## src/rtl/dmem_access_unit_if.sv

```systemverilog
`default_nettype none
// ---------------------------------------------------------------------------
// dmem_access_unit_if : load/store request bus plus word-RAM port bundle
// Rev 1.0
// ---------------------------------------------------------------------------
interface dmem_access_unit_if #(
   parameter int ADDR_WIDTH     = 32,
   parameter int RAM_ADDR_WIDTH = 12
);
   logic                      req;
   logic                      wr;
   logic [1:0]                size;
   logic                      is_signed;
   logic [ADDR_WIDTH-1:0]     addr;
   logic [31:0]               wdata;
   logic                      busy;
   logic                      done;
   logic                      err;
   logic [31:0]               rdata;
   logic [RAM_ADDR_WIDTH-1:0] ram_a;
   logic [31:0]               ram_wd;
   logic                      ram_we;
   logic [31:0]               ram_rd;

   // master is the environment: the core plus the RAM behind the unit
   modport master (
      output req, wr, size, is_signed, addr, wdata, ram_rd,
      input  busy, done, err, rdata, ram_a, ram_wd, ram_we
   );

   modport slave (
      input  req, wr, size, is_signed, addr, wdata, ram_rd,
      output busy, done, err, rdata, ram_a, ram_wd, ram_we
   );
endinterface
`default_nettype wire

```

## src/rtl/dmem_access_unit.sv

```systemverilog
`default_nettype none
// ---------------------------------------------------------------------------
// dmem_access_unit : byte/half/word load-store to word RAM, RMW sub-word stores
// Rev 1.0
// ---------------------------------------------------------------------------
module dmem_access_unit #(
   parameter int ADDR_WIDTH     = 32,
   parameter int RAM_ADDR_WIDTH = 12
) (
   input  wire logic         clk_i,
   input  wire logic         rst_i,
   dmem_access_unit_if.slave bus
);
   localparam logic [1:0] S_IDLE  = 2'd0;
   localparam logic [1:0] S_READ  = 2'd1;
   localparam logic [1:0] S_WRITE = 2'd2;
   localparam logic [1:0] S_RESP  = 2'd3;
   localparam int         LA_W    = RAM_ADDR_WIDTH + 2;

   logic [1:0]      state_q, state_d;
   logic            wr_q, wr_d;
   logic [1:0]      size_q, size_d;
   logic            sgn_q, sgn_d;
   logic [LA_W-1:0] addr_q, addr_d;
   logic [31:0]     wdata_q, wdata_d;
   logic [31:0]     word_q, word_d;
   logic [31:0]     rdata_q, rdata_d;
   logic            err_q, err_d;

   logic            bad_w;
   logic [7:0]      byte_w;
   logic [15:0]     half_w;
   logic [31:0]     load_fmt_w;
   logic [31:0]     merge_w;
   logic            unused_addr_hi;

   assign unused_addr_hi = ^bus.addr[ADDR_WIDTH-1:LA_W];

   assign bad_w = (bus.size == 2'b11)
                | ((bus.size == 2'b01) & bus.addr[0])
                | ((bus.size == 2'b10) & (bus.addr[1:0] != 2'b00));

   // Load formatting works on the live RAM word since it is captured at the same edge
   always_comb begin
      byte_w = 8'h00;
      case (addr_q[1:0])
         2'd0:    byte_w = bus.ram_rd[7:0];
         2'd1:    byte_w = bus.ram_rd[15:8];
         2'd2:    byte_w = bus.ram_rd[23:16];
         default: byte_w = bus.ram_rd[31:24];
      endcase
      half_w = addr_q[1] ? bus.ram_rd[31:16] : bus.ram_rd[15:0];
      case (size_q)
         2'b00:   load_fmt_w = {{24{sgn_q & byte_w[7]}}, byte_w};
         2'b01:   load_fmt_w = {{16{sgn_q & half_w[15]}}, half_w};
         default: load_fmt_w = bus.ram_rd;
      endcase
   end

   always_comb begin
      merge_w = word_q;
      case (size_q)
         2'b00:   merge_w[{addr_q[1:0], 3'b000} +: 8]  = wdata_q[7:0];
         2'b01:   merge_w[{addr_q[1], 4'b0000} +: 16] = wdata_q[15:0];
         default: merge_w = wdata_q;
      endcase
   end

   always_comb begin
      state_d = state_q;
      wr_d    = wr_q;
      size_d  = size_q;
      sgn_d   = sgn_q;
      addr_d  = addr_q;
      wdata_d = wdata_q;
      word_d  = word_q;
      rdata_d = rdata_q;
      err_d   = err_q;
      case (state_q)
         S_IDLE: begin
            if (bus.req) begin
               wr_d    = bus.wr;
               size_d  = bus.size;
               sgn_d   = bus.is_signed;
               addr_d  = bus.addr[LA_W-1:0];
               wdata_d = bus.wdata;
               err_d   = bad_w;
               if (bad_w)
                  state_d = S_RESP;
               else if (bus.wr && (bus.size == 2'b10))
                  state_d = S_WRITE;
               else
                  state_d = S_READ;
            end
         end
         S_READ: begin
            word_d = bus.ram_rd;
            if (wr_q) begin
               state_d = S_WRITE;
            end else begin
               rdata_d = load_fmt_w;
               state_d = S_RESP;
            end
         end
         S_WRITE: state_d = S_RESP;
         default: state_d = S_IDLE;
      endcase
   end

   always_ff @(posedge clk_i) begin
      if (rst_i) begin
         state_q <= S_IDLE;
         wr_q    <= 1'b0;
         size_q  <= 2'b00;
         sgn_q   <= 1'b0;
         addr_q  <= '0;
         wdata_q <= 32'h0;
         word_q  <= 32'h0;
         rdata_q <= 32'h0;
         err_q   <= 1'b0;
      end else begin
         state_q <= state_d;
         wr_q    <= wr_d;
         size_q  <= size_d;
         sgn_q   <= sgn_d;
         addr_q  <= addr_d;
         wdata_q <= wdata_d;
         word_q  <= word_d;
         rdata_q <= rdata_d;
         err_q   <= err_d;
      end
   end

   assign bus.busy   = (state_q != S_IDLE);
   assign bus.done   = (state_q == S_RESP);
   assign bus.err    = err_q;
   assign bus.rdata  = rdata_q;
   assign bus.ram_a  = addr_q[LA_W-1:2];
   assign bus.ram_wd = merge_w;
   // Write strobe drops combinationally with reset so a reset in WRITE never commits
   assign bus.ram_we = (state_q == S_WRITE) & ~rst_i;

endmodule
`default_nettype wire

```

## src/flat_wrapper.sv

```systemverilog
// flat-port wrapper written by rule: the top's interface ports become plain ports
module dmem_access_unit_flat 
#(
   parameter int ADDR_WIDTH     = 32,
   parameter int RAM_ADDR_WIDTH = 12
)
  (clk_i, rst_i, bus_req, bus_wr, bus_size, bus_is_signed, bus_addr, bus_wdata, bus_ram_rd, bus_busy, bus_done, bus_err, bus_rdata, bus_ram_a, bus_ram_wd, bus_ram_we);
  dmem_access_unit_if #(.ADDR_WIDTH(ADDR_WIDTH), .RAM_ADDR_WIDTH(RAM_ADDR_WIDTH)) bus_i ();
  input  wire logic clk_i;
  input  wire logic rst_i;
  input wire logic [$bits(bus_i.req)-1:0] bus_req;
  input wire logic [$bits(bus_i.wr)-1:0] bus_wr;
  input wire logic [$bits(bus_i.size)-1:0] bus_size;
  input wire logic [$bits(bus_i.is_signed)-1:0] bus_is_signed;
  input wire logic [$bits(bus_i.addr)-1:0] bus_addr;
  input wire logic [$bits(bus_i.wdata)-1:0] bus_wdata;
  input wire logic [$bits(bus_i.ram_rd)-1:0] bus_ram_rd;
  output wire logic [$bits(bus_i.busy)-1:0] bus_busy;
  output wire logic [$bits(bus_i.done)-1:0] bus_done;
  output wire logic [$bits(bus_i.err)-1:0] bus_err;
  output wire logic [$bits(bus_i.rdata)-1:0] bus_rdata;
  output wire logic [$bits(bus_i.ram_a)-1:0] bus_ram_a;
  output wire logic [$bits(bus_i.ram_wd)-1:0] bus_ram_wd;
  output wire logic [$bits(bus_i.ram_we)-1:0] bus_ram_we;
  assign bus_i.req = bus_req;
  assign bus_i.wr = bus_wr;
  assign bus_i.size = bus_size;
  assign bus_i.is_signed = bus_is_signed;
  assign bus_i.addr = bus_addr;
  assign bus_i.wdata = bus_wdata;
  assign bus_i.ram_rd = bus_ram_rd;
  assign bus_busy = bus_i.busy;
  assign bus_done = bus_i.done;
  assign bus_err = bus_i.err;
  assign bus_rdata = bus_i.rdata;
  assign bus_ram_a = bus_i.ram_a;
  assign bus_ram_wd = bus_i.ram_wd;
  assign bus_ram_we = bus_i.ram_we;
  dmem_access_unit #(.ADDR_WIDTH(ADDR_WIDTH), .RAM_ADDR_WIDTH(RAM_ADDR_WIDTH)) u_core (.clk_i(clk_i), .rst_i(rst_i), .bus(bus_i));
endmodule
```

## config.mk

```make
export PLATFORM = ihp-sg13g2
export DESIGN_NAME = dmem_access_unit_flat
export DESIGN_NICKNAME = d
export VERILOG_FILES = /design/src/rtl/dmem_access_unit_if.sv /design/src/rtl/dmem_access_unit.sv /design/src/flat_wrapper.sv
export SDC_FILE = /design/constraint.sdc
export NUM_CORES = 1
export LEC_CHECK = 0
export BUFFER_PORTS_ARGS = -buffer_cell sg13g2_buf_2
export CAP_MARGIN = 20
export CORE_UTILIZATION = 40
export DETAILED_ROUTE_END_ITERATION = 12
export GPL_TIMING_DRIVEN = 1
export MAX_ROUTING_LAYER = Metal4
export PLACE_DENSITY_LB_ADDON = 0.3
export SYNTH_ARGS = -nofsm -noshare
export SYNTH_HDL_FRONTEND = slang
export SYNTH_SLANG_ARGS = --single-unit
```

## constraint.sdc

```tcl
create_clock -name clk_i -period 2 [get_ports clk_i]
set_input_delay 0.2 -clock clk_i [delete_from_list [all_inputs] [get_ports clk_i]]
set_output_delay 0.2 -clock clk_i [all_outputs]
set_load 0.1 [all_outputs]
```

# Word-level counts from Yosys, hierarchy flattened
# Cells that the tools add are included.
totals:
  ff_bits: 117
  inputBits: 103
  out_inout_bits: 80
  wordCells: 53
classes:
  addsub: 2
  eq_ne: 10
  shift: 4
  mux: 11
  bitwise_logic: 9
  n_reduce_logical: 8
op_table:
  columns: ["operator", "n"]
  rows:
  - ["32-bit case mux with 2 select lines", 2]
  - ["32-bit bitwise mux", 2]
  - ["16-bit by 7-bit variable shift with 32-bit output (first input constant)", 1]
  - ["8-bit by 7-bit variable shift with 32-bit output (first input constant)", 1]
  - ["16-bit by 7-bit variable part select with 32-bit output", 1]
  - ["8-bit by 7-bit variable part select with 32-bit output", 1]
  - ["8-bit case mux with 3 select lines", 1]
  - ["16-bit two-way mux", 1]
  - ["5-bit negation with 7-bit output", 2]
  - ["2-bit == test (second input constant)", 5]
  - ["2-bit by 1-bit == test with 1-bit output (second input constant)", 4]
  - ["2-bit logical NOT", 3]
  - ["2-bit two-way mux", 3]
  - ["2-bit case mux with 3 select lines", 1]
  - ["1-bit AND", 5]
  - ["2-bit AND reduction", 2]
  - ["2-bit nonzero test", 2]
  - ["2-bit inequality test (second input constant)", 1]
  - ["1-bit NOT", 2]
  - ["1-bit bitwise OR", 2]
  - ["1-bit logical AND", 1]
  - ["1-bit two-way mux", 1]

# Longest topological paths before layout
# Gate-level depths: netlist of run 1.
depth:
  ltp_word: 7
  ltp_mapped: 7
  ltp_nobuf: 4

# Least setup slack after synthesis of run 1
# OpenSTA, ideal clock, no wires.
synth_timing:
  path_type: "input to output"
  startpoint: "in rst_i"
  endpoint: "out bus_ram_we"
  t_arrival_ns: 1.359
  required_ns: 1.800
  setup_slack_ns: 0.441
  path_stages: 3
  n_path_buf: 2
  path_cell_list: "buf_1 buf_1 nor3_1"
synth_between:
  elab_chain_cells: 2
synth_lines:
  columns: ["element", "line_no", "source"]
  rows:
  - ["start: declaration", "flat_wrapper.sv:10", "input wire logic rst_i;"]
  - ["1-bit NOT", "dmem_access_unit.sv:141", "assign bus.ram_we = (state_q == S_WRITE) & ~rst_i;"]
  - ["1-bit AND", "dmem_access_unit.sv:141", null]
  - ["end: declaration", "flat_wrapper.sv:24", "output wire logic [$bits(bus_i.ram_we)-1:0] bus_ram_we;"]
# Every way passes these cells.

# Worst setup path in the final report of run 1
layout_timing:
  startpoint: "reg u_core.size_q[0]"
  endpoint: "out bus_ram_wd[18]"
layout_between:
  elab_chain_cells: 2
  word_cells_on_any_way: 3
  classes_between: "eq/ne: 1; mux: 1; reduce/logical: 1"
layout_lines:
  columns: ["element", "line_no", "source"]
  rows:
  - ["start: declaration", "dmem_access_unit.sv:22", "logic [1:0] size_q, size_d;"]
  - ["start signal: assignment", "dmem_access_unit.sv:124", "size_q <= size_d;"]
  - ["2-bit by 1-bit == test with 1-bit output / 2-bit logical NOT (equally long branches)", "dmem_access_unit.sv:62", "case (size_q)"]
  - ["32-bit case mux with 2 select lines (*)", "dmem_access_unit.sv:62", null]
  - ["end: declaration", "flat_wrapper.sv:23", "output wire logic [$bits(bus_i.ram_wd)-1:0] bus_ram_wd;"]
# Every way passes the cells marked *; elsewhere a longest branch is shown, timed or not.

==> results of run 1 <==
-- layout by cell type (no fill, tap or decap), types with 8 or more instances in the layout --
master,synthesis,layout
buf_8,3,34
mux2_1,33,33
buf_2,17,167
a21oi_1,114,114
o21ai_1,34,34
tiehi,1,117
inv_1,12,23
a22oi_1,32,32
buf_16,1,16
nand2_1,211,211
dlygate4sd3_1,0,38
buf_1,34,61
dfrbpq_1,117,117
nor3_1,9,9
a221oi_1,8,8
-- state kept, by name, summed over array words and instances, names as in the netlist --
register / flops
u_core.state_q: 2
u_core.bus.err: 1
u_core.bus.rdata: 32
u_core.wr_q: 1
u_core.wdata_q: 32
u_core.addr_q: 14
u_core.sgn_q: 1
u_core.size_q: 2
u_core.word_q: 32
-- worst min path at each step --
stage / end / slack, ns
6_report: u_core.wr_q / 0.01
4_1_cts: u_core.wdata_q[31] / 0.0001
2_1_floorplan: u_core.addr_q[10] / 0.28
3_3_place_gp: u_core.addr_q[4] / 0.28
5_1_grt: u_core.addr_q[8] / 0.0008
3_5_place_dp: u_core.addr_q[2] / 0.29
-- per-stage QoR --
step	hold WS (ns)	utilization	total power [W]	worst slack [ns]	cell area [µm²]
final	0.0121	0.568	0.00825	0.131	15200
after global placement	0.285	0.486	0.00489	0.490	13000
after global routing	0.000792	0.568	0.00852	0.00807	15200
after floorplan	0.276	-	0.00458	0.441	11800
after detailed placement	0.290	0.486	0.00490	0.481	13000
after CTS	0.000138	0.566	0.00828	0.0893	15200
-- power breakdown --
group / internal [W] / switching (W) / total, W
registers: 0.00345 / 0.0000898 / 0.00354
clock network: 0.00238 / 0.000949 / 0.00333
logic: 0.000370 / 0.00101 / 0.00138
-- per-layer routing --
layer   part of all wire  vias to the layer above  routed length, µm
Metal1                 -                     3015                  -
Metal2              0.55                     2458              14800
Metal3              0.43                       61              11600
Metal4             0.019                        0                500
Metal5                 0                        -                  0
-- layout make-up --
type                            count  area [µm²]  area share
Tie cell                          117         849      0.0557
Inverter                           13        72.6     0.00476
Clock buffer                       49        1500      0.0987
Timing Repair Buffer              267        2600       0.171
Multi-Input combinational cell    478        4420       0.290
Sequential cell                   117        5730       0.376
Clock inverter                     11        59.9     0.00393
-- worst max-delay path, stage by stage (launching register included) --
cell and delay [ns]:
dfrbpq_1 0.22, nand2b_1 0.20, nand2_1 0.33, mux2_1 0.23
mux2_1 0.11, buf_2 0.21
-- kinds of logic after synthesis --
group,synth area share
AO/OA/AOI/OAI,0.172
buffers and inverters,0.0724
flip-flops,0.524
multiplexers,0.0547
other,0.000663
AND/OR/NAND/NOR,0.176
-- repair_timing --
item | CTS | global route
endpoints found under the hold margin | 36 | 2
hold buffers | 36 | 2
endpoints found under the setup margin | 0 | 4
gates resized for setup | 0 | 1
==> metrics.txt, run 1 <==
number of setup violations in the final report 0; final std cells w/o fill 1,052; number of antenna violations at the first check in global routing 0; ys flop type dfrbpq_1; cell accounting for the most synthesized area dfrbpq_1; Crit Path Max Fanout 8; DIE HEIGHT 200 µm; Yosys Warn Count 1; Initial Util 0.408; highest clock rate between 0.5 and 0.6 GHz; Critical Path AT 1.67 ns; synthesis-to-layout area growth 39.2%; Synth Cell Area 10,900 µm²; Top Usage Layer GRT Metal2; R2R Setup Slk 0.53 ns; WL/cell 25.6 µm; Critical R2R Launch u_core.size_q[0]; Row Count 43; fin crit share 0.934; post-route ant nets 0; routing usage on Metal3 0.141; Clock Latency Late Sink 0.37 ns; Vias/cell 5.26; root buffer cell buf_8; Crit path required time 1.80 ns; minimum clock period ~1.9 ns; NumNets Final 1,146; vias after detailed routing ~5,500; WS Path Type flop to primary output; crit path launch type flop; max-fanout violation count 1; Taps Inserted 0; Worst IR Drop VDD 30,200 µV; main area contributors after synthesis dfrbpq_1, nand2_1, a21oi_1, mux2_1, a22oi_1; Synth top cells by count nand2_1, dfrbpq_1, a21oi_1; register bit total from synthesis between 100 and 150; filler cell count 1,482; Worst Skew ~0.0077 ns; Hold Path Depth 3; R2R Path End u_core.bus.rdata[4]; diodes inserted 0; Hold Startpoint bus_wr; max_slew headroom 0.842; MaxCap Viol Count 0; DR iter-0 viols 244; FF-to-FF path depth 6; share of layout cells above drive strength 1 0.215; HP Class primary input to flop; first-pass GRT wire length 40,400 µm; worst-case clock buffer depth 3; Pleak 826 nW; PwrDens between 500 and 600 nW/µm²; Critical Path End bus_ram_wd[18]; Slew @ Worst Pin between 0.3 and 0.4 ns; Synth top area share 0.524; Die X 200 µm; Metal4 GRT Util 0.00510; Overflow after GRT 0; fin. max-slew vios 0; final hold vios 0; syn avg cell area about 16 µm²; # Post-CTS Setup Buffers 0; placer congestion estimate 0.678; GRT Total Usage 0.124; placed cell count 954; register area share after synthesis 0.524; CP startpoint u_core.size_q[0]; CTS tree built; hpwl dp 21,200 µm; largest net degree at the start of global routing 17; number of I/O port buffers roughly 160; vias in the first global route 5,975; DRC 0; detailed-router iteration count before antenna repair 4; Setup TNS 0 ns; unrepaired setup endpoints after global routing false; core footprint 26,800 µm²; endpoint class of the critical path primary output; grt Metal2 use 0.220; clock transition at the registers of the reported paths roughly 0.02 ns; failing checks fanout limit; Post-Synthesis Cells a little under 700; Routed WL 26,900 µm; status finished with violations; area of the die 40,200 µm²; Synth cell types 29; clock sinks ~120; count leader, synth nand2_1; I/O Pins ~180; Inserted Clock Buffers 49; H-tree Lvls 5
No activity file was read; power rests on OpenSTA's default activity.
==> run 2: changes to the inputs <==
--- a/config.mk
+++ b/config.mk
@@ -7,7 +7,8 @@
 export LEC_CHECK = 0
 export BUFFER_PORTS_ARGS = -buffer_cell sg13g2_buf_2
 export CAP_MARGIN = 20
-export CORE_UTILIZATION = 40
+export CORE_MARGIN = 22
+export CORE_UTILIZATION = 49
 export DETAILED_ROUTE_END_ITERATION = 12
 export GPL_TIMING_DRIVEN = 1
 export MAX_ROUTING_LAYER = Metal4
==> run 2 against run 1 <==
Critical path depth unchanged. Sequential power hardly changed. Register-to-register slack got worse by 0.04 ns. Global-route usage rose by 1.3 points. The flow still finishes with violations (fanout limit). Critical endpoint is now bus_ram_wd[21].
==> metrics.txt, run 2 (synthesized netlist as in run 1, its figures left out) <==
endpoint class of the critical path primary output; number of I/O port buffers 164 (unchanged); top sig layer Metal4; total length of routed Metal4 wires 1210 µm (+140%); Die X 193 µm (-3.5%); WL/cell 26.2 µm (+2.4%); final hold vios 0 (unchanged); combinational share of power 0.166 (about the same); largest net degree at the start of global routing 17 (unchanged); synthesis-to-layout area growth 36.8%; Setup TNS 0 ns (unchanged); Pint 0.00618 W (-0.31%); overall power 0.00822 W (-0.40%); filler cell count 1,083 (-27%); WS Path Type flop to primary output; Overflow after GRT 0 (unchanged); Sw Share 0.248 (-0.000680); number of antenna violations at the first check in global routing 0 (unchanged); Critical Path End bus_ram_wd[21]; vias in the first global route 5,851 (-2.1%); CTS tree built; commonest non-fill, non-tap cells in the layout nand2_1, buf_2, dfrbpq_1, tiehi, a21oi_1; Inserted Clock Buffers 49 (unchanged); final hold slack 0.0154 ns (+0.00337 ns); post-route ant nets 0 (unchanged); Post-Layout Inst Area 15,000 µm² (-1.7%); R2R Setup Slk 0.49 ns (-0.04 ns); root buffer cell buf_8; clock transition at the registers of the reported paths 0.02 ns (about the same); worst-case clock buffer depth 3 (unchanged); core footprint 22,000 µm² (-18%); Critical Path AT 1.70 ns (+0.03 ns); PwrDens 549 nW/µm² (+1.3%); part of the power in registers 0.431 (+0.002); Critical R2R Launch u_core.addr_q[1]; Routed WL 27,200 µm (+1.0%); placed cell count 955 (+0.10%); minimum clock period 1.90 ns (+0.0300 ns); clock sinks 117 (unchanged); Slew @ Worst Pin 0.346 ns (-0.0504 ns); Vias/cell 5.53 (+5.0%); Pleak 539 nW (-35%); H-tree Lvls 5 (unchanged); Area after DPL 13,000 µm² (about the same); Worst Skew 0.00551 ns (-0.00222 ns); I/O Pins 183 (unchanged); final std cells w/o fill 1,038 (-1.3%); CP startpoint u_core.size_q[0]; fin crit share 0.950 (+0.0150); Crit Path Max Fanout 8 (unchanged); area of the die 37,400 µm² (-6.8%); area of the multi-input gates 4420 µm² (+0.12%); FF-to-FF path depth 6 (unchanged); MaxCap Viol Count 0 (unchanged); NumNets Final 1,132 (-1.2%); placer congestion estimate 0.692 (+2.0%); failing checks fanout limit; crit path launch type flop; Taps Inserted 0 (unchanged); Row Count 39 (-9.3%); Initial Util 0.497 (+0.0896); status finished with violations; Crit path required time 1.80 ns (about the same); sw power 0.00203 W (-0.67%); Worst IR Drop VDD 19,200 µV (-36%); fin. max-slew vios 0 (unchanged); first-pass GRT wire length 40,900 µm (+1.2%); number of setup violations in the final report 0 (unchanged); Reg area 5730 µm² (unchanged); GRT Total Usage 0.136 (+0.0128); DR iter-0 viols 297 (+22%); DRC 0 (unchanged); Metal2 wire length 14,500 µm (-2.2%); max-fanout violation count 1 (unchanged); Metal3 WL 11,500 µm (-0.86%); R2R Path End u_core.bus.rdata[16]; most common cell after layout, fill and taps aside nand2_1; share of layout cells above drive strength 1 0.215 (about the same); DIE HEIGHT 193 µm (-3.5%); highest clock rate 0.527 GHz (-1.6%); diodes inserted 0 (unchanged); Clock Latency Late Sink 0.36 ns (about the same); vias after detailed routing 5,735 (+3.6%); HP Class primary input to flop; hpwl dp 21,400 µm (+1.2%); Clock power frac 0.403 (about the same); max_slew headroom 0.862 (+0.0201); detailed-router iteration count before antenna repair 5 (+1); unrepaired setup endpoints after global routing false
## run 2: worst min path at each step
| stage | startpoint | end | slack (ns) | cells past startpoint |
|---|---|---|---|---|
| floorplan | u_core.addr_q[10] | u_core.addr_q[10] | 0.28 | 2 |
| global placement | u_core.wdata_q[19] | u_core.wdata_q[19] | 0.29 | 2 |
| detailed placement | u_core.sgn_q | u_core.sgn_q | 0.29 | 2 |
| CTS | bus_addr[5] | u_core.addr_q[5] | 0.0002 | 3 |
| global route | bus_wdata[5] | u_core.wdata_q[5] | 0.005 | 3 |
| finish | bus_wdata[19] | u_core.wdata_q[19] | 0.02 | 3 |
## run 2: layer usage
| metal | GRT usage | vias to the layer above |
|---|---|---|
| Metal5 | - | - |
| Metal2 | 0.259 | 2566 |
| Metal1 | - | 2988 |
| Metal4 | 0.00207 | 0 |
| Metal3 | 0.145 | 181 |
## run 2: power by group through the flow
stage	registers, W	logic (W)	clock network (W)
finish	0.00354	0.00137	0.00331
global route	0.00356	0.00146	0.00346
CTS	0.00354	0.00135	0.00333
detailed placement	0.00357	0.00133	0
global placement	0.00356	0.00132	0
floorplan	0.00381	0.000779	0
## run 2: final cells by class
cell class / instances / area share
Sequential cell: 117 / 0.383
Multi-Input combinational cell: 478 / 0.295
Timing Repair Buffer: 253 / 0.156
Clock buffer: 49 / 0.100
Tie cell: 117 / 0.0567
Inverter: 13 / 0.00484
Clock inverter: 11 / 0.00400
## run 2: stage by stage
step	util	setup WS, ns
finish	0.681	0.101
global route	0.681	0.00750
CTS	0.674	0.101
detailed placement	0.592	0.487
global placement	0.592	0.486
floorplan	-	0.441
## run 2: timing repair
| action | in CTS | in global routing |
|---|---|---|
| hold buffers | 14 | 9 |
| endpoints found under the hold margin | 14 | 9 |
| setup buffers | 0 | 0 |
| setup endpoints to repair | 0 | 2 |
| resized for setup | 0 | 1 |
## run 2: critical path, stage by stage, from the launching register on
cell and delay (ns):
dfrbpq_1 0.22, nand2b_1 0.27, nand2_1 0.30, mux2_1 0.23, mux2_1 0.12, buf_2 0.20
==> run 3: changes to the inputs <==
--- a/config.mk
+++ b/config.mk
@@ -7,12 +7,15 @@
 export LEC_CHECK = 0
 export BUFFER_PORTS_ARGS = -buffer_cell sg13g2_buf_2
 export CAP_MARGIN = 20
+export CELL_PAD_IN_SITES_DETAIL_PLACEMENT = 0
+export CELL_PAD_IN_SITES_GLOBAL_PLACEMENT = 1
 export CORE_MARGIN = 22
-export CORE_UTILIZATION = 49
+export CORE_UTILIZATION = 45
 export DETAILED_ROUTE_END_ITERATION = 12
 export GPL_TIMING_DRIVEN = 1
 export MAX_ROUTING_LAYER = Metal4
 export PLACE_DENSITY_LB_ADDON = 0.3
+export SKIP_CTS_REPAIR_TIMING = 1
 export SYNTH_ARGS = -nofsm -noshare
 export SYNTH_HDL_FRONTEND = slang
 export SYNTH_SLANG_ARGS = --single-unit
==> run 3 against run 2 <==
Global-route usage fell by 0.74 points. Total power rose by 0.66%. Routed wire length rose by 5.2%. Maximum frequency rose by 1.3%. The flow still finishes with violations (fanout limit). Utilization fell by 4.4 points. Clock power barely moved. First-iteration DRC count fell by 4.7%. Critical path type unchanged. Combinational power barely moved.
==> metrics.txt, run 3 (synthesized netlist as in run 1, its figures left out) <==
status finished with violations; failing checks fanout limit; commonest non-fill, non-tap cells in the layout nand2_1, buf_2, dfrbpq_1, tiehi, a21oi_1; share of layout cells above drive strength 1 0.214 (-0.000483); DR iter-0 viols 283 (-4.7%); Vias/cell 5.50 (-0.48%); critical path's largest stage delay 0.33 ns (+0.03 ns); Worst Skew 0.0109 ns (+0.00543 ns); endpoint class of the critical path primary output; Routed WL 28,600 µm (+5.2%); DRC 0 (unchanged); Crit path required time 1.80 ns (about the same); vias in the first global route 5,927 (+1.3%); Slew @ Worst Pin 0.389 ns (+0.0431 ns); max-fanout violation count 1 (unchanged); Die X 200 µm (+3.4%); post-route ant nets 0 (unchanged); Initial Util 0.454 (-0.0433); MaxCap Viol Count 0 (unchanged); root buffer cell buf_8; highest clock rate 0.534 GHz (+1.3%); Pleak 645 nW (+20%); hpwl dp 22,300 µm (+4.0%); Critical Path AT 1.67 ns (-0.03 ns); worst slack at placement 0.433 ns (-0.0539 ns); largest net degree at the start of global routing 17 (unchanged); Inserted Clock Buffers 49 (unchanged); final hold vios 0 (unchanged); HP Class primary input to flop; Pint 0.00621 W (+0.43%); clock transition at the registers of the reported paths 0.02 ns (about the same); final worst slack 0.126 ns (+0.0250 ns); fin. max-slew vios 0 (unchanged); filler cell count 1,281 (+18%); GRT Total Usage 0.129 (-0.00741); number of I/O port buffers 164 (unchanged); clock sinks 117 (unchanged); first-pass GRT wire length 41,500 µm (+1.5%); overall power 0.00827 W (+0.66%); Worst IR Drop VDD 7500 µV (-61%); worst-case clock buffer depth 3 (unchanged); Clock Latency Late Sink 0.38 ns (+0.02 ns); Crit Path Max Fanout 8 (unchanged); minimum clock period 1.87 ns (-0.0250 ns); combinational share of power 0.170 (+0.004); NumNets Final 1,153 (+1.9%); Clock power frac 0.402 (about the same); number of antenna violations at the first check in global routing 0 (unchanged); Setup TNS 0 ns (unchanged); final std cells w/o fill 1,059 (+2.0%); WS Path Type flop to primary output; detailed-router iteration count before antenna repair 5 (unchanged); area of the die 40,000 µm² (+6.8%); max_slew headroom 0.845 (-0.0172); crit path launch type flop; Sw Share 0.249 (+0.00168); CTS tree built; synthesis-to-layout area growth 40.3%; sw power 0.00206 W (+1.3%); PwrDens 539 nW/µm² (-1.8%); number of setup violations in the final report 0 (unchanged); H-tree Lvls 5 (unchanged); unrepaired setup endpoints after global routing false; DIE HEIGHT 200 µm (+3.4%); CP cell instances buf_1 -> inv_2 -> a21oi_1 -> a22oi_1 -> nand2_1 -> buf_2; Row Count 41 (+5.1%); part of the power in registers 0.428 (-0.003); core footprint 24,100 µm² (+9.5%); fin crit share 0.937 (-0.0125); most common cell after layout, fill and taps aside nand2_1; crit path max-delay cell type a21oi_1; diodes inserted 0 (unchanged); placer congestion estimate 0.717 (+3.7%); WL/cell 27.0 µm (+3.1%); I/O Pins 183 (unchanged); placed cell count 953 (-0.21%); Taps Inserted 0 (unchanged); vias after detailed routing 5,823 (+1.5%); Overflow after GRT 0 (unchanged)
run 3: changes by cell type in the layout (fill, tap and decap cells not counted), sizes merged:
cell and change:
buf -2, dlygate4sd3 +23
run 3: critical path: cells and delay by family, from the launching register on:
kind / cells / cell delay [ns]
buffers and inverters: 3 / 0.55
AOI/OAI and AO/OA: 2 / 0.47
DFF: 1 / 0.18
and+or+nand+nor: 1 / 0.10
run 3: through the flow:
stage                util  area, µm²  hold WS, ns
finish              0.637      15400      0.00976
global route        0.637      15400      0.00243
CTS                 0.606      14600      -0.0183
detailed placement  0.541      13000        0.293
global placement    0.541      13000        0.286
floorplan               -      11800        0.276
run 3: per-layer routing:
layer | wire length (µm) | track usage | up-vias
Metal5 | 0 | - | -
Metal4 | 542 | 0.00147 | 0
Metal3 | 12600 | 0.148 | 108
Metal2 | 15500 | 0.232 | 2684
Metal1 | - | - | 3031
run 3: layout make-up:
class,instances,area [µm²],share of cell area
tie,117,849,0.0553
clock inverter,11,59.9,0.00390
clock buffer,49,1500,0.0980
timing repair buffer,274,2720,0.177
inverter,13,72.6,0.00473
sequential,117,5730,0.373
multi-input combinational,478,4420,0.288
run 3: path summary, 6_finish.rpt:
path                      start              endpoint  slack (ns)  cells past startpoint
max            u_core.addr_q[1]        bus_ram_wd[14]        0.13                      6
min               bus_is_signed          u_core.sgn_q        0.01                      3
max reg2reg    u_core.size_q[1]  u_core.bus.rdata[27]        0.43                      8
min reg2reg  u_core.wdata_q[21]    u_core.wdata_q[21]        0.30                      2
run 3: power by group through the flow:
| stage | logic [W] | registers (W) | clock network [W] |
|---|---|---|---|
| 4_1_cts | 0.00134 | 0.00354 | 0.00335 |
| 3_5_place_dp | 0.00134 | 0.00357 | 0 |
| 3_3_place_gp | 0.00132 | 0.00356 | 0 |
| 5_1_grt | 0.00149 | 0.00356 | 0.00348 |
| 2_1_floorplan | 0.000779 | 0.00381 | 0 |
| 6_report | 0.00140 | 0.00354 | 0.00333 |
